### src/rtl/bcd_gray_stream.sv
`default_nettype none
// ============================================================================
// Module   : bcd_gray_stream
// Brief    : Valid/ready word converter, BCD<->Gray, one digit per enabled cycle
// Revision : 1.0
// ============================================================================
module bcd_gray_stream #(
  parameter int DIGITS = 4
) (
  input  logic                  clk,
  input  logic                  rst,
  input  logic                  en,
  input  logic                  mode,
  input  logic                  in_valid,
  output logic                  in_ready,
  input  logic [4*DIGITS-1:0]   in_data,
  output logic                  out_valid,
  input  logic                  out_ready,
  output logic [4*DIGITS-1:0]   out_data,
  output logic [DIGITS-1:0]     out_err,
  output logic                  busy
);

  localparam int c_IDX_W = (DIGITS > 1) ? $clog2(DIGITS) : 1;
  localparam logic [c_IDX_W-1:0] c_LAST = c_IDX_W'(DIGITS - 1);

  typedef enum logic [1:0] {
    S_IDLE = 2'd0,
    S_CONV = 2'd1,
    S_HOLD = 2'd2
  } state_t;

  state_t               r_state;
  state_t               w_state_nxt;
  logic [4*DIGITS-1:0]  r_src;
  logic                 r_mode;
  logic [c_IDX_W-1:0]   r_idx;
  logic [3:0]           w_src_digit;
  logic [4:0]           w_conv;
  logic                 w_accept;
  logic                 w_step;
  logic                 w_last;

  // Result packing for both tables: {err, digit}
  function automatic logic [4:0] f_bcd2gray(input logic [3:0] d);
    case (d)
      4'h0:    f_bcd2gray = {1'b0, 4'h0};
      4'h1:    f_bcd2gray = {1'b0, 4'h1};
      4'h2:    f_bcd2gray = {1'b0, 4'h3};
      4'h3:    f_bcd2gray = {1'b0, 4'h2};
      4'h4:    f_bcd2gray = {1'b0, 4'h6};
      4'h5:    f_bcd2gray = {1'b0, 4'h7};
      4'h6:    f_bcd2gray = {1'b0, 4'h5};
      4'h7:    f_bcd2gray = {1'b0, 4'h4};
      4'h8:    f_bcd2gray = {1'b0, 4'hC};
      4'h9:    f_bcd2gray = {1'b0, 4'hD};
      default: f_bcd2gray = {1'b1, 4'h0};
    endcase
  endfunction

  function automatic logic [4:0] f_gray2bcd(input logic [3:0] g);
    case (g)
      4'h0:    f_gray2bcd = {1'b0, 4'h0};
      4'h1:    f_gray2bcd = {1'b0, 4'h1};
      4'h3:    f_gray2bcd = {1'b0, 4'h2};
      4'h2:    f_gray2bcd = {1'b0, 4'h3};
      4'h6:    f_gray2bcd = {1'b0, 4'h4};
      4'h7:    f_gray2bcd = {1'b0, 4'h5};
      4'h5:    f_gray2bcd = {1'b0, 4'h6};
      4'h4:    f_gray2bcd = {1'b0, 4'h7};
      4'hC:    f_gray2bcd = {1'b0, 4'h8};
      4'hD:    f_gray2bcd = {1'b0, 4'h9};
      default: f_gray2bcd = {1'b1, 4'h0};
    endcase
  endfunction

  always_comb begin
    w_src_digit = r_src[4*int'(r_idx) +: 4];
    w_conv      = r_mode ? f_gray2bcd(w_src_digit) : f_bcd2gray(w_src_digit);
    w_accept    = in_valid && (r_state == S_IDLE);
    w_step      = en && (r_state == S_CONV);
    w_last      = w_step && (r_idx == c_LAST);
  end

  always_ff @(posedge clk) begin
    if (rst) begin
      r_state <= S_IDLE;
    end else begin
      r_state <= w_state_nxt;
    end
  end

  always_comb begin
    w_state_nxt = r_state;
    in_ready    = 1'b0;
    out_valid   = 1'b0;
    busy        = 1'b1;
    case (r_state)
      S_IDLE: begin
        in_ready = 1'b1;
        busy     = 1'b0;
        if (in_valid) w_state_nxt = S_CONV;
      end
      S_CONV: begin
        if (w_last) w_state_nxt = S_HOLD;
      end
      S_HOLD: begin
        out_valid = 1'b1;
        if (out_ready) w_state_nxt = S_IDLE;
      end
      default: begin
        w_state_nxt = S_IDLE;
      end
    endcase
  end

  // Source word and mode are captured at accept so later input changes are ignored
  always_ff @(posedge clk) begin
    if (rst) begin
      r_src    <= '0;
      r_mode   <= 1'b0;
      r_idx    <= '0;
      out_data <= '0;
      out_err  <= '0;
    end else if (w_accept) begin
      r_src    <= in_data;
      r_mode   <= mode;
      r_idx    <= '0;
      out_data <= '0;
      out_err  <= '0;
    end else if (w_step) begin
      out_data[4*int'(r_idx) +: 4] <= w_conv[3:0];
      out_err[r_idx]               <= w_conv[4];
      if (w_last) begin
        r_idx <= '0;
      end else begin
        r_idx <= r_idx + 1'b1;
      end
    end
  end

endmodule
`default_nettype wire

### config.mk
export PLATFORM = ihp-sg13g2
export DESIGN_NAME = bcd_gray_stream
export DESIGN_NICKNAME = d
export VERILOG_FILES = /design/src/rtl/bcd_gray_stream.sv
export SDC_FILE = /design/constraint.sdc
export NUM_CORES = 1
export LEC_CHECK = 0
export BUFFER_PORTS_ARGS = -buffer_cell sg13g2_buf_2
export CAP_MARGIN = 10
export CELL_PAD_IN_SITES_DETAIL_PLACEMENT = 1
export CELL_PAD_IN_SITES_GLOBAL_PLACEMENT = 2
export CORE_ASPECT_RATIO = 0.9
export CORE_MARGIN = 20
export CORE_UTILIZATION = 33
export CTS_BUF_LIST = sg13g2_buf_4 sg13g2_buf_8
export DETAILED_ROUTE_END_ITERATION = 6
export PLACE_DENSITY = 0.79
export SYNTH_ARGS = -nofsm -noshare
export SYNTH_HDL_FRONTEND = slang
export SYNTH_SLANG_ARGS = --single-unit
### constraint.sdc
create_clock -name clk -period 1.21 [get_ports clk]
set_input_delay 0.3025 -clock clk [delete_from_list [all_inputs] [get_ports clk]]
set_output_delay 0.3025 -clock clk [all_outputs]
set_load 0.01 [all_outputs]
# --- After elaboration in Yosys (flattened, before gate mapping) ---
# Memory sizes are Yosys's and may differ from the RTL's.
# Cells that the tools add are included.
classes:
  muxes: 13
  n_reduce_logical: 7
  n_lt_le_gt_ge: 2
  shift: 3
  n_addsub: 2
  n_eq_ne: 6
op_table:
  columns: ["cell", "count"]
  rows:
  - ["4-bit negation with 33-bit output", 1]
  - ["4-bit by 33-bit variable shift with 16-bit output, first input constant", 1]
  - ["4-bit by 33-bit variable part select with 16-bit output", 1]
  - ["16-bit bitwise mux", 1]
  - ["16-bit by 5-bit variable part select with 4-bit output", 1]
  - ["2-bit two-way mux", 4]
  - ["2-bit inequality test, second input constant", 3]
  - ["2-bit one-hot mux with 3 select lines", 1]
  - ["5-bit two-way mux", 1]
  - ["4-bit bitwise mux", 1]
  - ["2-bit == test, second input constant", 2]
  - ["1-bit logical AND", 4]
  - ["1-bit two-way mux", 4]
  - ["2-bit by 3-bit less-than comparator with 1-bit output, second input constant", 1]
  - ["3-bit AND reduction", 1]
  - ["2-bit by 1-bit adder with 2-bit output, second input constant", 1]
  - ["1-bit demux with 2-bit select", 1]
  - ["2-bit by 1-bit == test with 1-bit output, second input constant", 1]
  - ["2-bit by 1-bit greater-or-equal comparator with 1-bit output, second input constant", 1]
  - ["2-bit logical NOT", 1]
  - ["2-bit OR reduction", 1]
word_totals:
  regBits: 41
  mem_bits_ro: 160
  out_inout_bits: 23
  mem_count: 2
  wordCells: 41
  input_bits: 22
memory_table:
  columns: ["memory", "depth", "width", "rd", "rd_clocked_by_memory_dff", "wr", "line_no", "rtl"]
  rows:
  - ["(name not given)", 16, 5, 1, 0, 0, "62", "case (g)"]
  - ["(name not given)", 16, 5, 1, 0, 0, "46", "case (d)"]

# --- Logic depth before layout (Yosys ltp) ---
# Gate-level depths: netlist (run 1).
depth:
  word_depth: 5
  ltp_mapped: 6
  ltp_nobuf: 5

# --- Least setup slack after synthesis (run 1) ---
# No wires, ideal clock.
synth_timing:
  kind: "register -> register"
  from: "register r_idx[1]"
  to: "register out_data[0]"
  setup_slack_ns: 0.080
  setup_ns: 0.135
  synth_period_minus_slack_ns: 1.130
  required_time_ns: 1.075
  stages_incl_launch_ff: 7
  path_buffers: 1
  arrival_ns: 0.995
  cell_sequence: "dfrbpq_1 -> buf_16 -> mux4_1 -> xor2_1 -> xnor2_1 -> a22oi_1 -> a21oi_1"
synth_between:
  elab_chain_cells: 5
  word_cells_on_any_way: 8
  cone_classes: "add/sub (1); shift (3); mux (2); memory (2)"
synth_rtl:
  columns: ["element", "line_no", "rtl"]
  rows:
  - ["from (decl)", "37", "logic [c_IDX_W-1:0] r_idx;"]
  - ["from (signal assigned)", "137", "r_idx <= r_idx + 1'b1;"]
  - ["16-bit by 5-bit variable part select with 4-bit output", "78", "w_src_digit = r_src[4*int'(r_idx) +: 4];"]
  - ["memory read 16 x 5 bit, on equally long branches", null, null]
  - ["5-bit two-way mux", "79", "w_conv = r_mode ? f_gray2bcd(w_src_digit) : f_bcd2gray(w_src_digit);"]
  - ["4-bit by 33-bit variable part select with 16-bit output", "132", "out_data[4*int'(r_idx) +: 4] <= w_conv[3:0];"]
  - ["16-bit bitwise mux *", "132", null]
  - ["to (signal, indexed assignment)", "132", null]
  - ["to (decl)", "19", "output logic [4*DIGITS-1:0] out_data,"]
# Mark *: on every way between the ends. The rest lies on a longest branch, timed or not.
# A chain may end at the register's enable or synchronous reset.

# --- Final worst setup path (run 1) ---
layout_timing:
  from: "register r_idx[1]"
  to: "register out_data[13]"
# The elaborated chain is that of the path after synthesis.

==> flow_summary.ini, run 1 <==
[timing]
setup_ws_ns = 0.0537
period_needed_ns = 1.16
finalSetupViolCount = 0
fmax_mhz = 865
rsz0062_at_grt = yes
max-slew-margin-rel = 0.906
hold_viol = 0
worst_pin_slew_ns = 0.236
fin_crit_sh = 0.956
final-max-slew-violation-count = 0
drv_fanout = 0
whs_ns = 0.237
fin_skew_ns = 0.00490

[place]
gp_congestion = 0.510
portBuffers = 44
dpl_worst_slack_ns = -0.0432
place_hpwl_mm = 5.57

[floorplanning]
io_pins = 45
n_tap_cell = 0
initial_utilization = 0.344
die_y_um = 138
die_area_sq_um = 20600
die_w_um = 149
core-area_sq_um = 10300
rows = 25

[finish]
final_cell_mix = buf_2, nand2_1, tiehi, a21oi_1, dfrbpq_1
antenna_cells = 0
fill_cells = 746
syn2layout_area_growth_pct = 28.1
finalNetCount = 335
drive_gt1_frac = 0.223
final_common_cell = buf_2

[pwr]
power_per_cell_area_nw_per_um2 = 596
clkPwrFrac = 0.227
switching_share = 0.166
power_switching_uw = 449
p_seq_frac = 0.701
intPower_uw = 2250
cellLeakagePower_uw = 0.347
combinationalPowerShare = 0.072
vdd_drop_max_mv = 4.73

[synth]
synthCells = 200
syn_area_sq_um = 3540
avgSynthCellArea_sq_um = 17.7
netlist-cell-type-count = 22
seq_area_frac_synth = 0.568
synth_seq_cells = 41
yosysWarnings = 1

[setup_path]
cp.required_ns = 1.32
path_class = reg2reg
path_max_fanout = 4
critPathBufInv = 2
crit_path_start_kind = flop
end_kind = flop
crit_family = multiplexers
slowest_delay_ns = 0.30
critPathArrivalTime_ns = 1.27
cp_common_cell = buf_2
slowest_stage = mux4_1
crit_path_cell_trace = mux4_1 -> buf_2 -> xnor2_1 -> nor2_1 -> buf_2 -> nand2_1 -> a21oi_1

[cts]
clk_path_buf_depth = 2
root_buffer = buf_4
cts_tree = done
clk_pin_slew_ns = 0.05
clock_latency_ns = 0.23
holdBufCountCts = 0
htreeDepth = 3
cts_buffers = 9
numClockSinks = 41

[detailed_routing]
totalWireLength_mm = 6.92
vias_per_cell = 5.02
drc = 0
drt_iter0_drc = 57
drtPass1Iterations = 4
ant_nets = 0
wl_per_cell_um = 21.8
vias = 1596

[grt]
grt_pass1_vias = 1783
grt_usage = 0.0489
overflow = 0
grt_first_pass_wirelength_mm = 11.1
antenna_found_initial = 0
grt_max_degree = 9

[worst_hold_path]
hp-class = in2reg

[flow_run]
maxCapViolCount = 0

[outcome]
outcome = complete, no violations
==> synthesized netlist by cell type, drive strengths merged <==
library cell	number	area (sq um)
inv	4	21.8
nor3	1	9.07
a22oi	2	21.7
nand3	2	18.1
mux4	4	152
xnor2	4	58.1
and2	2	18.1
tiehi	1	7.26
nor2b	9	81.6
buf	10	123
a21oi	40	363
dfrbpq	41	2010
and3	2	25.4
nor2	14	102
nand2b	6	54.4
nor4	2	43.5
xor2	1	14.5
nand2	46	334
o21ai	9	81.6
==> power by group through the flow <==
stage | Combinational, uW | Sequential [uW] | Clock, uW
2_1_floorplan | 115 | 1910 | 0
3_3_place_gp | 185 | 1920 | 0
3_5_place_dp | 187 | 1920 | 0
4_1_cts | 190 | 1890 | 639
5_1_grt | 222 | 1890 | 699
6_report | 196 | 1890 | 613
==> path summary, 6_finish.rpt <==
| path | startpoint | to | slack [ns] | depth (start not counted) |
|---|---|---|---|---|
| hold / removal | in_data[3] | r_src[3]$_SDFFE_PP0P_ | 0.24 | 3 |
| setup reg to reg | r_idx[1]$_SDFFE_PP0P_ | out_data[13]$_SDFFE_PP0P_ | 0.05 | 7 |
| hold reg to reg | r_src[7]$_SDFFE_PP0P_ | r_src[7]$_SDFFE_PP0P_ | 0.30 | 2 |
| setup / recovery | r_idx[1]$_SDFFE_PP0P_ | out_data[13]$_SDFFE_PP0P_ | 0.05 | 7 |
==> metal layers <==
metal,vias to the layer above,track usage,wire (um)
Metal2,691,0.115,3660
Metal5,-,0,0
Metal1,899,-,-
Metal3,6,0.0834,3250
Metal4,0,0,10
==> worst min-delay path, stage by stage <==
cell and delay (ns):
buf_2 0.06, nand2_1 0.03, a21oi_1 0.05
==> state kept, by name, indices dropped and copies added, names as in the netlist <==
name      cells
out_err       4
r_idx         2
r_state       2
out_data     16
r_mode        1
r_src        16
==> stage by stage <==
step / power (uW) / setup TNS [ns] / cells / instance area (sq um) / utilization
final: 2700 / 0 / 318 / 4530 / 0.440
after global routing: 2810 / -0.107 / 318 / 4530 / 0.440
after CTS: 2720 / 0 / 315 / 4490 / 0.436
after detailed placement: 2100 / -0.0876 / 298 / 4310 / 0.419
after global placement: 2100 / -0.0213 / 298 / 4310 / 0.419
after floorplan: 2020 / 0 / 240 / 3830 / -
==> what timing repair did <==
action | 4_1_cts | 5_1_grt
pin swaps | 0 | 5
setup endpoints to repair | 10 | 19
setup buffers | 1 | 3
resized for setup | 2 | 7
gates cloned | 0 | 0
==> cell type report <==
cell class / count / area (sq um) / share of cell area
Sequential cell: 41 / 2010 / 0.444
Multi-Input combinational cell: 144 / 1390 / 0.307
Timing Repair Buffer: 72 / 642 / 0.142
Tie cell: 41 / 298 / 0.0657
Clock buffer: 9 / 131 / 0.0288
Clock inverter: 7 / 38.1 / 0.00841
Inverter: 4 / 21.8 / 0.00480
==> cell families (layout without fill, tap and decap cells) <==
kind of cell / count (synthesis) / count (layout) / synth area share
compound gates: 51 / 51 / 0.132
xor+xnor: 5 / 5 / 0.0205
flops: 41 / 41 / 0.568
mux: 4 / 4 / 0.0431
simple gates: 84 / 84 / 0.194
buf+inv: 14 / 92 / 0.0410
other cells: 1 / 41 / 0.00205
Note: power is estimated with default switching activity, not from simulation.
==> run 2, diff against run 1 <==
--- a/config.mk
+++ b/config.mk
@@ -5,7 +5,7 @@
 export SDC_FILE = /design/constraint.sdc
 export NUM_CORES = 1
 export LEC_CHECK = 0
-export BUFFER_PORTS_ARGS = -buffer_cell sg13g2_buf_2
+export BUFFER_PORTS_ARGS = -buffer_cell sg13g2_buf_4
 export CAP_MARGIN = 10
 export CELL_PAD_IN_SITES_DETAIL_PLACEMENT = 1
 export CELL_PAD_IN_SITES_GLOBAL_PLACEMENT = 2
==> run 2 against run 1 <==
Worst hold slack better by 0.0034 ns. Sequential power hardly changed. First-iteration DRC count is 14% lower. Final cell count is 0.31% higher. Core utilization is 2.4 points higher. Total power is 0.70% higher. Routed wire length is 3.1% higher. Register-to-register slack hardly changed. Combinational power is 8% higher. Largest cell class unchanged.
==> flow_summary.ini, run 2 (synthesis gave the netlist of run 1 again) <==
[grt]
overflow = 0
grt_first_pass_wirelength_mm = 11.3
grt_max_degree = 9
grt_pass1_vias = 1797
grt_usage = 0.0495
antenna_found_initial = 0

[setup_path]
critPathArrivalTime_ns = 1.25
crit_family = multiplexers
crit_path_cell_trace = mux4_1 -> xor2_1 -> xnor2_1 -> a22oi_1 -> a21oi_1
slowest_delay_ns = 0.28
slowest_stage = mux4_1
critPathBufInv = 0
rrSetupSlack_ns = 0.06
path_class = reg2reg
cp.required_ns = 1.31
crit_path_start_kind = flop
path_max_fanout = 4
end_kind = flop

[cts]
root_buffer = buf_4
clk_pin_slew_ns = 0.05
cts_tree = done
clk_path_buf_depth = 2
htreeDepth = 3
numClockSinks = 41
clock_latency_ns = 0.23
cts_buffers = 9
holdBufCountCts = 0

[timing]
rsz0062_at_grt = yes
worst_pin_slew_ns = 0.207
hold_viol = 0
fmax_mhz = 871
final-max-slew-violation-count = 0
finalSetupViolCount = 0
max-slew-margin-rel = 0.917
drv_fanout = 0
fin_crit_sh = 0.948
fin_skew_ns = 0.00463
period_needed_ns = 1.15

[place]
placed_cells = 300
portBuffers = 44
place_hpwl_mm = 5.68
placedInstanceArea_sq_um = 4550
gp_congestion = 0.508

[pwr]
vdd_drop_max_mv = 5.26
cellLeakagePower_uw = 0.339
power_per_cell_area_nw_per_um2 = 569

[finish]
final_area_sq_um = 4780
fill_cells = 727
final_cells = 319
finalNetCount = 336
reg_top3 = out_data x16, r_src x16, out_err x4
drive_gt1_frac = 0.216
multi_input_area_sq_um = 1400
seqCellArea_sq_um = 2010
final_common_cell = buf_4
syn2layout_area_growth_pct = 35.0
final_cell_mix = buf_4, nand2_1, tiehi, a21oi_1, dfrbpq_1
antenna_cells = 0

[floorplanning]
die_area_sq_um = 20600
rows = 25
n_tap_cell = 0
die_w_um = 149
core-area_sq_um = 10300
initial_utilization = 0.344
io_pins = 45
die_y_um = 138

[detailed_routing]
dr_wl_metal3_mm = 3.16
vias_per_cell = 5.05
wl_metal4_um = 14
totalWireLength_mm = 7.14
vias = 1610
drtPass1Iterations = 4
drt_iter0_drc = 49
drc = 0
ant_nets = 0
wl_metal2_mm = 3.96
wl_per_cell_um = 22.4

[outcome]
outcome = complete, no violations

[worst_hold_path]
hp-class = in2reg

[flow_run]
maxCapViolCount = 0
==> run 2: cell types whose count changed in the layout (fill, tap and decap cells not counted), sizes merged <==
cell,delta
buf,+1
==> run 2: power breakdown <==
group          internal (uW)  total [uW]  switching [uW]
clock network            291         617             326
logic                    101         211             111
registers               1870        1890            16.7
==> run 2: per-stage QoR <==
step,total power [uW],hold slack [ns],TNS (ns),utilization,setup slack [ns]
after CTS,2730,0.233,0,0.460,0.0101
after detailed placement,2120,0.294,-0.399,0.442,-0.0759
after floorplan,2020,0.277,0,-,0.0804
after global routing,2820,0.215,-0.0835,0.464,-0.0300
final,2720,0.241,0,0.464,0.0625
after global placement,2120,0.293,-0.0673,0.442,-0.0354
==> run 2: layout make-up <==
type | count | area share
clock buffers | 9 | 0.0273
clock inverters | 7 | 0.00798
inverters | 4 | 0.00456
multi-input cells | 144 | 0.292
flip-flops and latches | 41 | 0.421
tie cells | 41 | 0.0623
repair buffers | 73 | 0.184
==> run 2: worst paths after layout <==
kind,from,end,cells past startpoint
hold reg to reg,r_src[15]$_SDFFE_PP0P_,r_src[15]$_SDFFE_PP0P_,2
setup / recovery,r_idx[1]$_SDFFE_PP0P_,out_data[4]$_SDFFE_PP0P_,5
hold / removal,in_data[11],r_src[11]$_SDFFE_PP0P_,3
setup reg to reg,r_idx[1]$_SDFFE_PP0P_,out_data[4]$_SDFFE_PP0P_,5
==> run 2: routing by layer <==
layer / up-vias / share of wire / global-route usage
Metal5: - / 0 / 0
Metal4: 0 / 0.0020 / 0
Metal3: 2 / 0.44 / 0.0798
Metal2: 706 / 0.55 / 0.123
Metal1: 902 / - / -
==> run 2: repair_timing <==
item,in CTS,in global routing
pin swaps,0,6
setup buffers,1,2
cloned,0,0
setup endpoints to repair,14,17
gates resized for setup,2,7
==> run 2: worst register-to-register path: stages (launching register included) <==
cell      delay (ns)
dfrbpq_2        0.24
mux4_1          0.28
xor2_1          0.12
xnor2_1         0.10
a22oi_1         0.17
a21oi_1         0.11
==> run 3, diff against run 2 <==
--- a/config.mk
+++ b/config.mk
@@ -14,7 +14,7 @@
 export CORE_UTILIZATION = 33
 export CTS_BUF_LIST = sg13g2_buf_4 sg13g2_buf_8
 export DETAILED_ROUTE_END_ITERATION = 6
-export PLACE_DENSITY = 0.79
+export PLACE_DENSITY = 0.8
 export SYNTH_ARGS = -nofsm -noshare
 export SYNTH_HDL_FRONTEND = slang
 export SYNTH_SLANG_ARGS = --single-unit
==> run 3 against run 2 <==
Worst hold slack worse by 0.025 ns. Non-clock buffer count is 3 lower. Worst setup slack worse by 0.022 ns. Clock power is 1% lower. Sequential cell count stayed put.
==> flow_summary.ini, run 3 (synthesis gave the netlist of run 1 again) <==
[outcome]
outcome = complete, no violations

[cts]
numClockSinks = 41
cts_buffers = 9
root_buffer = buf_4
clk_path_buf_depth = 2
cts_tree = done
htreeDepth = 3
clk_pin_slew_ns = 0.04
holdBufCountCts = 0
clock_latency_ns = 0.23

[pwr]
power_per_cell_area_nw_per_um2 = 571
combinationalPowerShare = 0.077
switching_share = 0.165
vdd_drop_max_mv = 5.46
power_switching_uw = 448
cellLeakagePower_uw = 0.342
p_seq_frac = 0.697
intPower_uw = 2260
clkPwrFrac = 0.225
power_uw = 2710

[finish]
drive_gt1_frac = 0.206
antenna_cells = 0
final_common_cell = buf_4
reg_top3 = out_data x16, r_src x16, out_err x4
finalNetCount = 333
final_cell_mix = buf_4, nand2_1, tiehi, dfrbpq_1, a21oi_1
final_cells = 316
final_area_sq_um = 4750
syn2layout_area_growth_pct = 34.4

[setup_path]
crit_family = multiplexers
critPathArrivalTime_ns = 1.27
crit_path_cell_trace = mux4_1 -> buf_2 -> nor2_1 -> nand2b_1 -> a22oi_1 -> a21oi_1
critPathBufInv = 1
slowest_stage = mux4_1
end_kind = flop
path_class = reg2reg
cp.required_ns = 1.31
path_max_fanout = 4
crit_path_start_kind = flop
slowest_delay_ns = 0.30

[timing]
rsz0062_at_grt = yes
setup_tns_ns = 0
hold_viol = 0
period_needed_ns = 1.17
final-max-slew-violation-count = 0
fin_crit_sh = 0.966
worst_pin_slew_ns = 0.249
drv_fanout = 0
setup_ws_ns = 0.0408
fin_skew_ns = 0.00443
max-slew-margin-rel = 0.901
fmax_mhz = 855
finalSetupViolCount = 0

[detailed_routing]
wl_per_cell_um = 22.1
drc = 0
totalWireLength_mm = 6.99
drt_iter0_drc = 51
drtPass1Iterations = 4
vias_per_cell = 5.03
vias = 1591
ant_nets = 0

[floorplanning]
rows = 25
n_tap_cell = 0
die_y_um = 138
die_w_um = 149
io_pins = 45
core-area_sq_um = 10300
initial_utilization = 0.344
die_area_sq_um = 20600

[place]
gp_congestion = 0.507
dpl_worst_slack_ns = -0.0316
placed_cells = 294
placedInstanceArea_sq_um = 4530
portBuffers = 44
place_hpwl_mm = 5.64

[grt]
grt_max_degree = 9
antenna_found_initial = 0
grt_usage = 0.0493
grt_first_pass_wirelength_mm = 11.2
overflow = 0
grt_pass1_vias = 1780

[flow_run]
maxCapViolCount = 0

[worst_hold_path]
hp-class = in2reg
## run 3: path summary, 6_finish.rpt
path | to | slack, ns | cells past startpoint | startpoint
max | out_data[8]$_SDFFE_PP0P_ | 0.04 | 6 | r_idx[1]$_SDFFE_PP0P_
min reg2reg | r_src[3]$_SDFFE_PP0P_ | 0.30 | 2 | r_src[3]$_SDFFE_PP0P_
max reg2reg | out_data[8]$_SDFFE_PP0P_ | 0.04 | 6 | r_idx[1]$_SDFFE_PP0P_
min | r_src[3]$_SDFFE_PP0P_ | 0.22 | 2 | rst
## run 3: stage by stage
step | utilization | hold slack (ns)
final | 0.462 | 0.215
after global routing | 0.462 | 0.197
after CTS | 0.458 | 0.202
after detailed placement | 0.440 | 0.289
after global placement | 0.440 | 0.283
after floorplan | - | 0.277
## run 3: worst register-to-register path: stages, from the launching register on
cell and delay (ns):
dfrbpq_2 0.23, mux4_1 0.30, buf_2 0.11, nor2_1 0.08, nand2b_1 0.09, a22oi_1 0.13
a21oi_1 0.11
## run 3: repair_timing
| item | in CTS | in global routing |
|---|---|---|
| setup buffers | 2 | 4 |
| gates resized for setup | 2 | 2 |
| pin swaps | 0 | 4 |
| gates cloned | 0 | 0 |
| setup endpoints to repair | 9 | 10 |
## run 3: cell type report
class	instances	area, sq um
Multi-Input combinational cell	144	1390
Fill cell	722	5540
Inverter	4	21.8
Clock inverter	7	38.1
Clock buffer	9	131
Timing Repair Buffer	70	869
Tie cell	41	298
Sequential cell	41	2010
## run 3: power by group through the flow
stage	registers, uW	clock network, uW	logic, uW
finish	1890	611	209
global route	1890	696	235
CTS	1890	643	203
detailed placement	1920	0	199
global placement	1920	0	197
floorplan	1910	0	115
## run 3: layer usage
layer	global-route usage	wire length, um
Metal2	0.120	3740
Metal3	0.0813	3220
Metal4	0	37
Metal5	0	1
